Note: the PDK is modified. The flow below ran on ASAP7 with modified .lib files, in which the cells' delays, pin capacitances and power were randomly rescaled. The results are therefore not those of the original ASAP7. The other PDK files (.lef, .gds, wire RC) are unchanged.

<file path="config.mk">
export PLATFORM = asap7
export DESIGN_NAME = sample_router
export DESIGN_NICKNAME = d
export VERILOG_FILES = /design/src/rtl/sample_router.sv
export SDC_FILE = /design/constraint.sdc
export NUM_CORES = 1
export LEC_CHECK = 0
export ABC_AREA = 1
export BUFFER_PORTS_ARGS = -buffer_cell BUFx2_ASAP7_75t_R
export CAP_MARGIN = 10
export CORE_ASPECT_RATIO = 2
export CORE_MARGIN = 3
export CORE_UTILIZATION = 40
export CORNER = WC
export DETAILED_ROUTE_END_ITERATION = 10
export PLACE_DENSITY_LB_ADDON = 0.3
export SETUP_SLACK_MARGIN = 5.0
export SLEW_MARGIN = 20
export SYNTH_ARGS = -nofsm -noshare
export SYNTH_HDL_FRONTEND = slang
export SYNTH_SLANG_ARGS = --single-unit
export TNS_END_PERCENT = 50
export WC_NLDM_LIB_FILES = /design/modified/asap7sc7p5t_AO_RVT_SS_nldm_211120.lib /design/modified/asap7sc7p5t_INVBUF_RVT_SS_nldm_220122.lib /design/modified/asap7sc7p5t_OA_RVT_SS_nldm_211120.lib /design/modified/asap7sc7p5t_SIMPLE_RVT_SS_nldm_211120.lib /design/modified/asap7sc7p5t_SEQ_RVT_SS_nldm_220123.lib
</file>
<file path="constraint.sdc">
# times in ps, capacitances in fF
create_clock -name in_clk -period 350 [get_ports in_clk]
set_clock_uncertainty 15 [all_clocks]
set_input_delay 17.5 -clock in_clk [delete_from_list [all_inputs] [get_ports in_clk]]
set_output_delay 17.5 -clock in_clk [all_outputs]
set_load 3 [all_outputs]
</file>
<file path="src/rtl/sample_router.sv">
// sample_router: pulls samples from a standard (non-FWFT) FIFO and hands each one to a single sink
// over a shared bus with one-hot enables. Define SAMPLE_ROUTER_HOLD_LAST_EN to re-deliver the last sample on underrun.
module sample_router #(
   parameter int BPS          = 24,
   parameter int NUM_OUT      = 3,
   parameter int SEL_W        = 2,
   parameter int FIFO_LATENCY = 1,
   parameter int CNT_W        = 16
) (
   input  logic               in_clk,
   input  logic               in_reset,
   input  logic [SEL_W-1:0]   in_mode,
   input  logic [BPS-1:0]     in_fifo_dout,
   input  logic               in_fifo_empty,
   input  logic               in_fifo_prog_empty,
   output logic               out_fifo_rd_en,
   input  logic [NUM_OUT-1:0] in_sink_ready,
   output logic [BPS-1:0]     out_sample,
   output logic [NUM_OUT-1:0] out_sink_en,
   output logic               out_active,
   output logic [CNT_W-1:0]   out_underrun_cnt
);

   typedef enum logic [1:0] {IDLE, FETCH, WAIT, PRESENT} state_t;

   localparam logic [1:0] WAIT_LAST = 2'(FIFO_LATENCY - 1);

   state_t             state;
   logic [SEL_W-1:0]   mode_q;
   logic [1:0]         wait_cnt;
   logic [NUM_OUT-1:0] sel;
   logic               ready_sel;
   logic               mode_ok;
   logic               deliver;

   // NOTE: every always_comb output gets a default before any conditional write, so no latch is inferred.
   always_comb begin
      sel = '0;
      for (int i = 0; i < NUM_OUT; i++) begin
         sel[i] = (int'(mode_q) == i);
      end
   end

   assign ready_sel = |(in_sink_ready & sel);
   assign mode_ok   = int'(in_mode) < NUM_OUT;
   assign deliver   = (state == PRESENT) && ready_sel;

   // The accept pulse is decoded from the state register and the selected ready level so the
   // sink sees it in the very cycle it raises ready; reset forces state to IDLE, clearing it at once.
   assign out_sink_en = deliver ? sel : '0;

   always_ff @(posedge in_clk or posedge in_reset) begin
      if (in_reset) begin
         state            <= IDLE;
         mode_q           <= '0;
         wait_cnt         <= '0;
         out_fifo_rd_en   <= 1'b0;
         out_sample       <= '0;
         out_active       <= 1'b0;
         out_underrun_cnt <= '0;
      end else begin
         out_fifo_rd_en <= 1'b0;
         case (state)
            IDLE: begin
               mode_q <= in_mode;
               if (mode_ok && !in_fifo_prog_empty) begin
                  state          <= FETCH;
                  out_fifo_rd_en <= 1'b1;
                  out_active     <= 1'b1;
               end
            end

            FETCH: begin
               state    <= WAIT;
               wait_cnt <= '0;
            end

            WAIT: begin
               if (wait_cnt == WAIT_LAST) begin
                  out_sample <= in_fifo_dout;
                  state      <= PRESENT;
               end else begin
                  wait_cnt <= wait_cnt + 2'd1;
               end
            end

            PRESENT: begin
               if (ready_sel) begin
                  if (in_mode != mode_q) begin
                     // Mode change wins over underrun and is only honoured after the held sample is out.
                     state      <= IDLE;
                     out_active <= 1'b0;
                  end else if (!in_fifo_empty) begin
                     state          <= FETCH;
                     out_fifo_rd_en <= 1'b1;
                  end else begin
                     if (out_underrun_cnt != '1) begin
                        out_underrun_cnt <= out_underrun_cnt + CNT_W'(1);
                     end
`ifdef SAMPLE_ROUTER_HOLD_LAST_EN
                     state <= PRESENT;
`else
                     state      <= IDLE;
                     out_active <= 1'b0;
`endif
                  end
               end
            end

            default: begin
               state      <= IDLE;
               out_active <= 1'b0;
            end
         endcase
      end
   end

`ifndef SYNTHESIS
   a_no_read_when_empty: assert property (@(posedge in_clk) disable iff (in_reset)
      out_fifo_rd_en |-> !in_fifo_empty);
   a_en_onehot: assert property (@(posedge in_clk) disable iff (in_reset)
      $onehot0(out_sink_en));
`endif

endmodule

</file>
<file path="asap7_excerpts/config.mk">
# Some lines of asap7/config.mk
# The design's config.mk overrides what is set with ?=.
export DONT_USE_CELLS          = *x1p*_ASAP7* *xp*_ASAP7*
export DONT_USE_CELLS          += SDF* ICG*
export IO_PLACER_H             ?= M4
export IO_PLACER_V             ?= M5
export MIN_ROUTING_LAYER       ?= M2
export MIN_CLK_ROUTING_LAYER   ?= M4
export MAX_ROUTING_LAYER       ?= M7
</file>
<file path="asap7_excerpts/tech.lef">
# Some lines of asap7/lef/asap7_tech_1x_201209.lef
LAYER M1
  TYPE ROUTING ;
  DIRECTION VERTICAL ;
  PITCH 0.036 ;
  WIDTH 0.018 ;
END M1
LAYER M2
  TYPE ROUTING ;
  DIRECTION HORIZONTAL ;
  WIDTH 0.018 ;
  PITCH 0.045 0.036 ;
END M2
LAYER M3
  TYPE ROUTING ;
  DIRECTION VERTICAL ;
  PITCH 0.036 ;
  WIDTH 0.018 ;
END M3
LAYER M4
  TYPE ROUTING ;
  DIRECTION HORIZONTAL ;
  PITCH 0.048 ;
  WIDTH 0.024 ;
END M4
LAYER M5
  TYPE ROUTING ;
  DIRECTION VERTICAL ;
  PITCH 0.048 ;
  WIDTH 0.024 ;
END M5
LAYER M6
  TYPE ROUTING ;
  DIRECTION HORIZONTAL ;
  PITCH 0.064 ;
  WIDTH 0.032 ;
END M6
LAYER M7
  TYPE ROUTING ;
  DIRECTION VERTICAL ;
  PITCH 0.064 ;
  WIDTH 0.032 ;
  TYPE ROUTING ;
  DIRECTION VERTICAL ;
END M7
# Some lines of asap7/lef/asap7sc7p5t_28_R_1x_220121a.lef
SITE asap7sc7p5t
  CLASS CORE ;
  SIZE 0.054 BY 0.270 ;
END asap7sc7p5t
</file>
<file path="asap7_excerpts/setRC.tcl">
# Some lines of asap7/setRC.tcl
# kohm/um and fF/um, for estimates until the routed wires are extracted.
set_layer_rc -layer M2 -resistance 4.62311E-02 -capacitance 1.84542E-01
set_layer_rc -layer M3 -resistance 3.63251E-02 -capacitance 1.53955E-01
set_layer_rc -layer M4 -resistance 2.03083E-02 -capacitance 1.89434E-01
set_layer_rc -layer M5 -resistance 1.93005E-02 -capacitance 1.71593E-01
set_layer_rc -layer M6 -resistance 1.18619E-02 -capacitance 1.76146E-01
set_layer_rc -layer M7 -resistance 1.25311E-02 -capacitance 1.47030E-01
set_wire_rc -signal -resistance 3.23151E-02 -capacitance 1.73323E-01
set_wire_rc -clock -resistance 5.13971E-02 -capacitance 1.44549E-01
</file>
<file path="asap7_excerpts/modified/cells.lib">
/* modified .lib (not the original values) */
/* Excerpt of the modified library that the flow read. It holds, for a selection of cell families,
   the type with the most instances after synthesis. Some cells of the worst setup path after
   synthesis are included. Some of that path's arcs have their delay table, with only the index
   points near the path's slews and loads. The other tables are samples, cut to their first index
   points. Units and nominal conditions, the same in each file, are given once. Other cells,
   attributes and tables are omitted. */
/* /design/modified/asap7sc7p5t_AO_RVT_SS_nldm_211120.lib (modified) */
library (asap7sc7p5t_AO_RVT_SS_nldm_211120) {
  delay_model : table_lookup;
  capacitive_load_unit (1,ff);
  leakage_power_unit : "1pW";
  time_unit : "1ps";
  voltage_unit : "1V";
  nom_voltage : 0.63;
  lu_table_template (delay_template_7x7_x1) {
    variable_1 : input_net_transition;
    variable_2 : total_output_net_capacitance;
  }
  cell (AO21x1_ASAP7_75t_R) {
    area : 0.08748;
    leakage_power () {
      value : 1882.77;
    }
    pin (Y) {
      direction : output;
      function : "(A1 * A2) + (B)";
      max_capacitance : 46.08;
      timing () {
        related_pin : "A1";
        timing_sense : positive_unate;
        timing_type : combinational;
        cell_rise (delay_template_7x7_x1) {
          index_1 ("5, 10, 20");
          index_2 ("0.72, 1.44");
          values ( \
            "27.2287, 33.0228", \
            "28.6221, 34.4197", \
            "31.3171, 37.0768" \
          );
        }
      }
    }
    pin (A1) {
      direction : input;
      capacitance : 0.576247;
    }
    pin (A2) {
      direction : input;
      capacitance : 0.591642;
    }
    pin (B) {
      direction : input;
      capacitance : 0.592638;
    }
  }
}
/* /design/modified/asap7sc7p5t_INVBUF_RVT_SS_nldm_220122.lib (modified) */
library (asap7sc7p5t_INVBUF_RVT_SS_nldm_211120) {
  lu_table_template (delay_template_7x7_x1) {
    variable_1 : input_net_transition;
    variable_2 : total_output_net_capacitance;
  }
  power_lut_template (power_template_7x7_x1) {
    variable_1 : input_transition_time;
    variable_2 : total_output_net_capacitance;
  }
  cell (BUFx12f_ASAP7_75t_R) {
    area : 0.26244;
    pin (Y) {
      direction : output;
      function : "A";
      max_capacitance : 368.64;
      timing () {
        related_pin : "A";
        timing_sense : positive_unate;
        timing_type : combinational;
        cell_fall (delay_template_7x7_x1) {
          index_1 ("10, 20, 40");
          index_2 ("5.76, 11.52");
          values ( \
            "34.9331, 39.6875", \
            "39.8112, 44.5799", \
            "49.1901, 54.0683" \
          );
        }
      }
    }
    pin (A) {
      direction : input;
      capacitance : 2.63271;
    }
  }
  cell (BUFx2_ASAP7_75t_R) {
    area : 0.0729;
    leakage_power () {
      value : 2357.38;
    }
    pin (Y) {
      direction : output;
      function : "A";
      max_capacitance : 92.16;
    }
    pin (A) {
      direction : input;
      capacitance : 0.612865;
    }
  }
  cell (INVx1_ASAP7_75t_R) {
    area : 0.04374;
    leakage_power () {
      value : 1053.67;
    }
    pin (Y) {
      direction : output;
      function : "!A";
      max_capacitance : 46.08;
      internal_power () {
        related_pin : "A";
        rise_power (power_template_7x7_x1) {
          index_1 ("5, 10, 20");
          index_2 ("0.72, 1.44");
          values ( \
            "0.147653, 0.149932", \
            "0.143432, 0.146681", \
            "0.138596, 0.140842" \
          );
        }
      }
    }
    pin (A) {
      direction : input;
      capacitance : 0.538252;
    }
  }
  cell (INVx2_ASAP7_75t_R) {
    area : 0.05832;
    pin (Y) {
      direction : output;
      function : "!A";
      max_capacitance : 92.16;
      timing () {
        related_pin : "A";
        timing_sense : negative_unate;
        timing_type : combinational;
        cell_rise (delay_template_7x7_x1) {
          index_1 ("5, 10, 20");
          index_2 ("1.44, 2.88, 5.76");
          values ( \
            "8.87601, 13.372, 22.2928", \
            "10.5057, 15.0726, 23.9856", \
            "13.8528, 18.6132, 27.522" \
          );
        }
      }
    }
    pin (A) {
      direction : input;
      capacitance : 1.0317;
    }
  }
}
/* /design/modified/asap7sc7p5t_OA_RVT_SS_nldm_211120.lib (modified) */
library (asap7sc7p5t_OA_RVT_SS_nldm_211120) {
  lu_table_template (delay_template_7x7_x1) {
    variable_1 : input_net_transition;
    variable_2 : total_output_net_capacitance;
  }
  cell (OAI21x1_ASAP7_75t_R) {
    area : 0.11664;
    leakage_power () {
      value : 1985.58;
    }
    pin (Y) {
      direction : output;
      function : "(!A1 * !A2) + (!B)";
      max_capacitance : 46.08;
      timing () {
        related_pin : "A1";
        timing_sense : negative_unate;
        timing_type : combinational;
        cell_rise (delay_template_7x7_x1) {
          index_1 ("5, 10, 20");
          index_2 ("0.72, 1.44");
          values ( \
            "12.543, 16.4243", \
            "13.714, 17.5768", \
            "16.2252, 20.0977" \
          );
        }
      }
    }
    pin (A1) {
      direction : input;
      capacitance : 1.2853;
    }
    pin (A2) {
      direction : input;
      capacitance : 1.09296;
    }
    pin (B) {
      direction : input;
      capacitance : 1.45945;
    }
  }
}
/* /design/modified/asap7sc7p5t_SIMPLE_RVT_SS_nldm_211120.lib (modified) */
library (asap7sc7p5t_SIMPLE_RVT_SS_nldm_211120) {
  lu_table_template (delay_template_7x7_x1) {
    variable_1 : input_net_transition;
    variable_2 : total_output_net_capacitance;
  }
  power_lut_template (power_template_7x7_x1) {
    variable_1 : input_transition_time;
    variable_2 : total_output_net_capacitance;
  }
  cell (AND2x4_ASAP7_75t_R) {
    area : 0.1458;
    pin (Y) {
      direction : output;
      function : "(A * B)";
      max_capacitance : 184.32;
      timing () {
        related_pin : "A";
        timing_sense : positive_unate;
        timing_type : combinational;
        cell_fall (delay_template_7x7_x1) {
          index_1 ("10, 20, 40");
          index_2 ("2.88, 5.76");
          values ( \
            "24.5161, 28.3029", \
            "27.3914, 31.1689", \
            "33.3445, 37.0894" \
          );
        }
      }
    }
    pin (A) {
      direction : input;
      capacitance : 0.857532;
    }
    pin (B) {
      direction : input;
      capacitance : 0.823386;
    }
  }
  cell (AND3x1_ASAP7_75t_R) {
    area : 0.08748;
    leakage_power () {
      value : 2050.61;
    }
    pin (Y) {
      direction : output;
      function : "(A * B * C)";
      max_capacitance : 46.08;
    }
    pin (A) {
      direction : input;
      capacitance : 0.493801;
    }
    pin (B) {
      direction : input;
      capacitance : 0.46002;
    }
    pin (C) {
      direction : input;
      capacitance : 0.459309;
    }
  }
  cell (NAND2x1_ASAP7_75t_R) {
    area : 0.08748;
    leakage_power () {
      value : 1285.07;
    }
    pin (Y) {
      direction : output;
      function : "(!A) + (!B)";
      max_capacitance : 46.08;
      timing () {
        related_pin : "A";
        timing_sense : negative_unate;
        timing_type : combinational;
        cell_rise (delay_template_7x7_x1) {
          index_1 ("5, 10, 20");
          index_2 ("0.72, 1.44, 2.88");
          values ( \
            "21.2856, 28.035, 41.2494", \
            "23.6237, 30.431, 43.7003", \
            "28.6543, 35.4203, 48.69" \
          );
        }
      }
    }
    pin (A) {
      direction : input;
      capacitance : 0.850907;
    }
    pin (B) {
      direction : input;
      capacitance : 0.850488;
    }
  }
  cell (NOR2x1_ASAP7_75t_R) {
    area : 0.08748;
    leakage_power () {
      value : 2502.18;
    }
    pin (Y) {
      direction : output;
      function : "(!A * !B)";
      max_capacitance : 46.08;
      timing () {
        related_pin : "B";
        timing_sense : negative_unate;
        timing_type : combinational;
        cell_rise (delay_template_7x7_x1) {
          index_1 ("20, 40");
          index_2 ("0.72, 1.44");
          values ( \
            "12.3853, 15.9353", \
            "15.3699, 20.1464" \
          );
        }
        cell_fall (delay_template_7x7_x1) {
          index_1 ("10, 20, 40");
          index_2 ("0.72, 1.44");
          values ( \
            "8.89537, 11.6952", \
            "11.5945, 14.4607", \
            "15.4483, 19.3513" \
          );
        }
      }
      internal_power () {
        related_pin : "B";
        rise_power (power_template_7x7_x1) {
          index_1 ("5, 10, 20");
          index_2 ("0.72, 1.44");
          values ( \
            "0.270385, 0.27432", \
            "0.263136, 0.267856", \
            "0.257287, 0.261127" \
          );
        }
      }
    }
    pin (A) {
      direction : input;
      capacitance : 0.921401;
    }
    pin (B) {
      direction : input;
      capacitance : 0.936541;
    }
  }
  cell (NOR2x2_ASAP7_75t_R) {
    area : 0.1458;
    pin (Y) {
      direction : output;
      function : "(!A * !B)";
      max_capacitance : 92.16;
      timing () {
        related_pin : "A";
        timing_sense : negative_unate;
        timing_type : combinational;
        cell_fall (delay_template_7x7_x1) {
          index_1 ("40, 80");
          index_2 ("2.88, 5.76, 11.52");
          values ( \
            "21.1627, 26.8991, 37.3396", \
            "29.0181, 36.7973, 49.1087" \
          );
        }
      }
    }
    pin (A) {
      direction : input;
      capacitance : 1.77393;
    }
    pin (B) {
      direction : input;
      capacitance : 1.88868;
    }
  }
  cell (TIEHIx1_ASAP7_75t_R) {
    area : 0.04374;
    leakage_power () {
      value : 1.35422;
    }
    pin (H) {
      direction : output;
      function : "1";
    }
  }
  cell (XOR2x2_ASAP7_75t_R) {
    area : 0.16038;
    leakage_power () {
      value : 4772.72;
    }
    pin (Y) {
      direction : output;
      function : "(A * !B) + (!A * B)";
      max_capacitance : 92.16;
      timing () {
        related_pin : "A";
        timing_sense : positive_unate;
        timing_type : combinational;
        when : "!B";
        cell_rise (delay_template_7x7_x1) {
          index_1 ("5, 10");
          index_2 ("1.44, 2.88");
          values ( \
            "39.8478, 47.2131", \
            "41.6049, 48.9544" \
          );
        }
      }
    }
    pin (A) {
      direction : input;
      capacitance : 1.03365;
    }
    pin (B) {
      direction : input;
      capacitance : 1.09941;
    }
  }
}
/* /design/modified/asap7sc7p5t_SEQ_RVT_SS_nldm_220123.lib (modified) */
library (asap7sc7p5t_SEQ_RVT_SS_nldm_220123) {
  lu_table_template (delay_template_7x7) {
    variable_1 : input_net_transition;
    variable_2 : total_output_net_capacitance;
  }
  power_lut_template (passive_power_template_7x1) {
    variable_1 : input_transition_time;
  }
  cell (DFFASRHQNx1_ASAP7_75t_R) {
    area : 0.37908;
    leakage_power () {
      value : 3964.35;
    }
    pin (QN) {
      direction : output;
      function : "IQN";
      max_capacitance : 46.08;
      timing () {
        related_pin : "CLK";
        timing_sense : non_unate;
        timing_type : rising_edge;
        cell_rise (delay_template_7x7) {
          index_1 ("5, 10, 20");
          index_2 ("1.44, 2.88, 5.76");
          values ( \
            "68.5044, 79.56, 97.858", \
            "70.0269, 81.0793, 99.3766", \
            "73.0823, 84.1361, 102.434" \
          );
        }
      }
    }
    pin (CLK) {
      direction : input;
      capacitance : 0.520778;
      internal_power () {
        when : "(!D * !RESETN * !SETN * !QN)";
        rise_power (passive_power_template_7x1) {
          index_1 ("5, 10, 20");
          values ( \
            "0.273826, 0.271798, 0.268586" \
          );
        }
      }
    }
    pin (D) {
      direction : input;
      capacitance : 0.633373;
    }
    pin (RESETN) {
      direction : input;
      capacitance : 0.84483;
    }
    pin (SETN) {
      direction : input;
      capacitance : 1.23169;
    }
    ff (IQN,IQNN) {
      clear : "!SETN";
      clocked_on : "CLK";
      next_state : "!D";
      preset : "!RESETN";
    }
  }
}
</file>
Results with the modified .lib:
**Cells and area after synthesis, for the excerpt's cell types**

Cells by type:

| cell type | number | area of all instances (µm²) |
|---|---|---|
| NOR2x1 | 89 | 7.786 |
| INVx1 | 63 | 2.756 |
| DFFASRHQNx1 | 48 | 18.196 |
| AO21x1 | 30 | 2.624 |
| AND3x1 | 19 | 1.662 |
| OAI21x1 | 8 | 0.933 |
| INVx2 | 7 | 0.408 |
| XOR2x2 | 6 | 0.962 |
| AND2x4 | 3 | 0.437 |
| BUFx2 | 3 | 0.219 |
| BUFx12f | 2 | 0.525 |
| NOR2x2 | 2 | 0.292 |
| NAND2x1 | 1 | 0.087 |
| TIEHIx1 | 1 | 0.044 |
| other types (14) | 35 | 4.112 |
| total | 317 | 41.043 |

**Worst setup path after synthesis, arc by arc**

No wires, ideal clock.

- Path kind: register to register
- Clock arrival at the launching flip-flop: 0.0 ps

Arc by arc:

| cell type | timing arc | edges | input slew (ps) | fanout | load capacitance (fF) | cell delay (ps) | arrival at the output (ps) |
|---|---|---|---|---|---|---|---|
| DFFASRHQNx1 | CLK -> QN | rise -> rise | 0.0 | 6 | 5.45 | 94.4 | 94.4 |
| NOR2x2 | A -> Y | rise -> fall | 79.2 | 4 | 2.88 | 28.9 | 123.2 |
| AND2x4 | A -> Y | fall -> fall | 28.6 | 3 | 2.00 | 28.8 | 152.0 |
| AND2x2 | A -> Y | fall -> fall | 10.6 | 1 | 0.82 | 23.9 | 176.0 |
| AND2x4 | B -> Y | fall -> fall | 10.2 | 4 | 6.21 | 27.6 | 203.6 |
| NOR3x2 | B -> Y | fall -> rise | 18.7 | 6 | 10.35 | 37.2 | 240.9 |
| INVx8 | A -> Y | rise -> fall | 65.1 | 5 | 6.37 | 21.1 | 261.9 |
| BUFx12f | A -> Y | fall -> fall | 22.3 | 10 | 10.36 | 44.7 | 306.6 |
| NOR2x1 | B -> Y | fall -> rise | 23.3 | 1 | 0.94 | 14.0 | 320.6 |
| NOR2x1 | B -> Y | rise -> fall | 17.6 | 1 | 1.03 | 12.2 | 332.8 |
| INVx2 | A -> Y | fall -> rise | 14.9 | 1 | 0.63 | 9.5 | 342.4 |

- Data arrival time: 342.4 ps
- Data required time: 308.2 ps
- Slack: -34.2 ps

Results with the modified .lib:
==> impl_results.md <==
* CP Data Arrival Time at 531 ps
* CTS tree: built
* Final Setup Violations at 36
* First-pass DRT Iterations at 4
* Max-slew violation count at 0
* Vias per cell at 5.04
* Post-synth top flop: DFFASRHQNx1
* Dpl cells at ~570
* Initial Util at 41.0%
* Final RePlAce weighted congestion at ~0.53
* Ant diodes at 0
* Total Power at roughly 0.0011 W
* Synth top area cells: DFFASRHQNx1, NOR2x1, INVx1
* XOR/XNOR Fraction of Synth Area at under 10%
* Multi-input gate area at 18.5 um^2
* Worst hold path type: input port to flop
* Critical Path RT at about 440 ps
* DIE HEIGHT at a little over 20 um
* Fmax at between 2000 and 2500 MHz
* H-tree lvl count at 2
* Final Worst Setup Slack at -92.2 ps
* Chip width at roughly 13 um
* Yosys Warn Count at 1
* Crit-path slowest cell: DFFASRHQNx1
* Final period util at 126%
* Worst-skew pair later-pin latency at ~130 ps
* Fin nets at slightly above 600
* Top delay family on crit path: buffers and inverters
* Clock-pin slew on the worst setup and hold paths at between 60 and 70 ps
* Share of cells above drive strength 1 at between 40% and 50%
* Core area at between 100 and 150 um^2
* Total gr overflow at 0
* Placed cell areas at approximately 53 um^2
* Worst Tran Pin Value at 133 ps
* Post-DP HPWL at 795 um
* Yosys top cell area share at 44.3%
* Gate Count Post-Synth at 317
* Main combinational cell family by area after synthesis: simple AND/OR/NAND/NOR gates
* Die area at roughly 270 um^2
* Vias in the first global route at ~3400
* Adder-Cell Fraction of Synth Area at 0%
* Compound-Gate Fraction of Synth Area at 12.1%
* Initial drt markers at 58
* Yosys top cell by area: DFFASRHQNx1
* I/O Pins at between 70 and 80
* WL/cell at between 1.5 and 2 um
* Max cap viols at 0
* Final ANT Viol Nets at 0
* IO Port Bufs at 77
* Tot GR Track Use at between 5 and 6%
* Cell area after layout at between 60 and 70 um^2
* Mean Syn Cell Area at around 0.13 um^2
* Cell mode on critical path: NOR2x1
* Startpoint types: flop
* Post-Route WL at roughly 1100 um
* Root Driver: BUFx4
* Final hold vios at 0
* Vias at roughly 3500
* Clock buffer depth at 2
* Critical path buffers and inverters at 5
* RSZ-0062 raised after global routing: true
* Largest net degree at the start of global routing at a little under 50
* # fillers at just over 500
* Leak pwr at between 900 and 1000 nW
* Most numerous cell in the Yosys netlist: NOR2x1
* Maximum VDD drop at ~5200 uV
* Failing checks: setup timing
* Area grow syn2layout at 60.5%
* Setup Crit Path Kind: flop to flop
* PwrDens at between 15000 and 20000 nW/um^2
* TritonCTS Sinks at between 40 and 50
* First-pass GRT wire length at approximately 1700 um
* Maximum fanout along the worst path at 6
* Crit-path cells: INVx3 > BUFx3 > NOR2x1 > NOR2x1 > NOR2x1 > AND2x2 > INVx2 > NOR3x2 > BUFx6f > NOR2x1 > NOR2x1 > INVx2
* Sequential area share after synthesis at 44.3%
* FF+latch count, synth at 48
* Crit-path max cell delay at about 120 ps
* DRC Markers at 0
* Distinct cell type count after synthesis at 28
* Outcome: finished, violations left
* Simple-gate share of the synthesized area at between 20% and 30%
* Post-synth top cells: NOR2x1, INVx1, DFFASRHQNx1, AO21x1, AND3x1
* Post-Syn Area at 41.0 um^2
* Slew margin rel. at around 58%
* Crit end category: flop
* Total CTS buffers at 5
* Final worst path period need at around 440 ps
* Reg area at 18.2 um^2
* Async set or reset register ratio after synthesis at 100%
* FP Rows at 52
* Min Hold Slack at ~7.2 ps
* Finished Layout Cells at roughly 690
* Setup TNS Final at -1719 ps
==> sequential cells by signal, summed over array words and instances, names as in the netlist <==
register          cells
out_sample           24
out_underrun_cnt     16
mode_q                2
state                 2
wait_cnt              2
out_active            1
out_fifo_rd_en        1
==> routing by layer <==
layer	GRT usage, %	wire (um)	up-vias
M3	11.1	575	183
M2	9.06	372	1835
M5	1.74	52	0
M7	0	0	-
M1	-	-	1439
M6	0	0	0
M4	2.36	111	37
==> worst min-delay path: cells and delay by family <==
| kind | cells | cell delay (ps) |
|---|---|---|
| compound gates | 2 | 48 |
| buf+inv | 3 | 112 |
==> worst paths after layout <==
| path | start | end | slack [ps] | depth (start not counted) |
|---|---|---|---|---|
| setup / recovery | mode_q[0]$_DFFE_PP0P_ | out_underrun_cnt[2]$_DFFE_PP0P_ | -92 | 12 |
| hold / removal | in_mode[1] | out_active$_DFFE_PP0P_ | 7 | 5 |
| setup reg to reg | mode_q[0]$_DFFE_PP0P_ | out_underrun_cnt[2]$_DFFE_PP0P_ | -92 | 12 |
| hold reg to reg | out_active$_DFFE_PP0P_ | out_active$_DFFE_PP0P_ | 77 | 2 |
| max in group asynchronous | in_reset | mode_q[0]$_DFFE_PP0P_ | 239 | 5 |
| min in group asynchronous | in_reset | wait_cnt[0]$_DFFE_PP0P_ | 29 | 5 |
==> cell families after synthesis <==
kind of cell,count (synthesis)
simple gates,130
compound gates,50
buf+inv,81
xor+xnor,7
flops,48
other cells,1
==> final cells by class <==
type	count	share of cell area (%)
repair buffers	225	28.8
clock buffers	6	1.17
well taps	104	4.60
clock inverters	2	0.664
tie cells	48	3.19
multi-input cells	187	28.1
inverters	73	5.86
flip-flops and latches	48	27.6
==> metrics by stage <==
step / utilization [%] / setup slack [ps]
5_1_grt: 65.8 / -106
6_report: 65.8 / -92.2
3_5_place_dp: 53.3 / -44.0
3_3_place_gp: 53.3 / -37.3
4_1_cts: 64.8 / -94.0
2_1_floorplan: - / -30.4
==> layout by cell type (no fill, tap or decap), types with 2 or more instances in the layout <==
cell type    count
XOR2x2           6
INVx4            2
AOI21x1          5
NOR2x2           5
OAI22x1          2
INVx3           10
AND2x4           5
TIEHIx1         48
NOR2x1          86
BUFx4            5
OAI21x1          8
DFFASRHQNx1     48
INVx1           45
NOR3x1           3
AND3x1          18
AO21x1          30
BUFx3           19
BUFx6f          26
BUFx2          178
OA21x2           3
AND2x2           9
INVx2           16
==> report_power, final <==
part,leakage (nW),internal [W],switching (W)
Combinational,848,0.000381,0.000290
Sequential,111,0.000259,0.0000465
Clock,23.0,0.0000523,0.0000513
Total,982,0.000692,0.000388
==> timing repair <==
| action | in CTS | in global routing |
|---|---|---|
| resized for setup | 91 | 8 |
| hold endpoints to repair | 44 | 0 |
| hold buffers | 89 | 0 |
| endpoints found under the setup margin | 34 | 58 |
| pin swaps | 3 | 8 |
| setup buffers | 20 | 10 |
No activity file was read; power rests on OpenSTA's default activity.
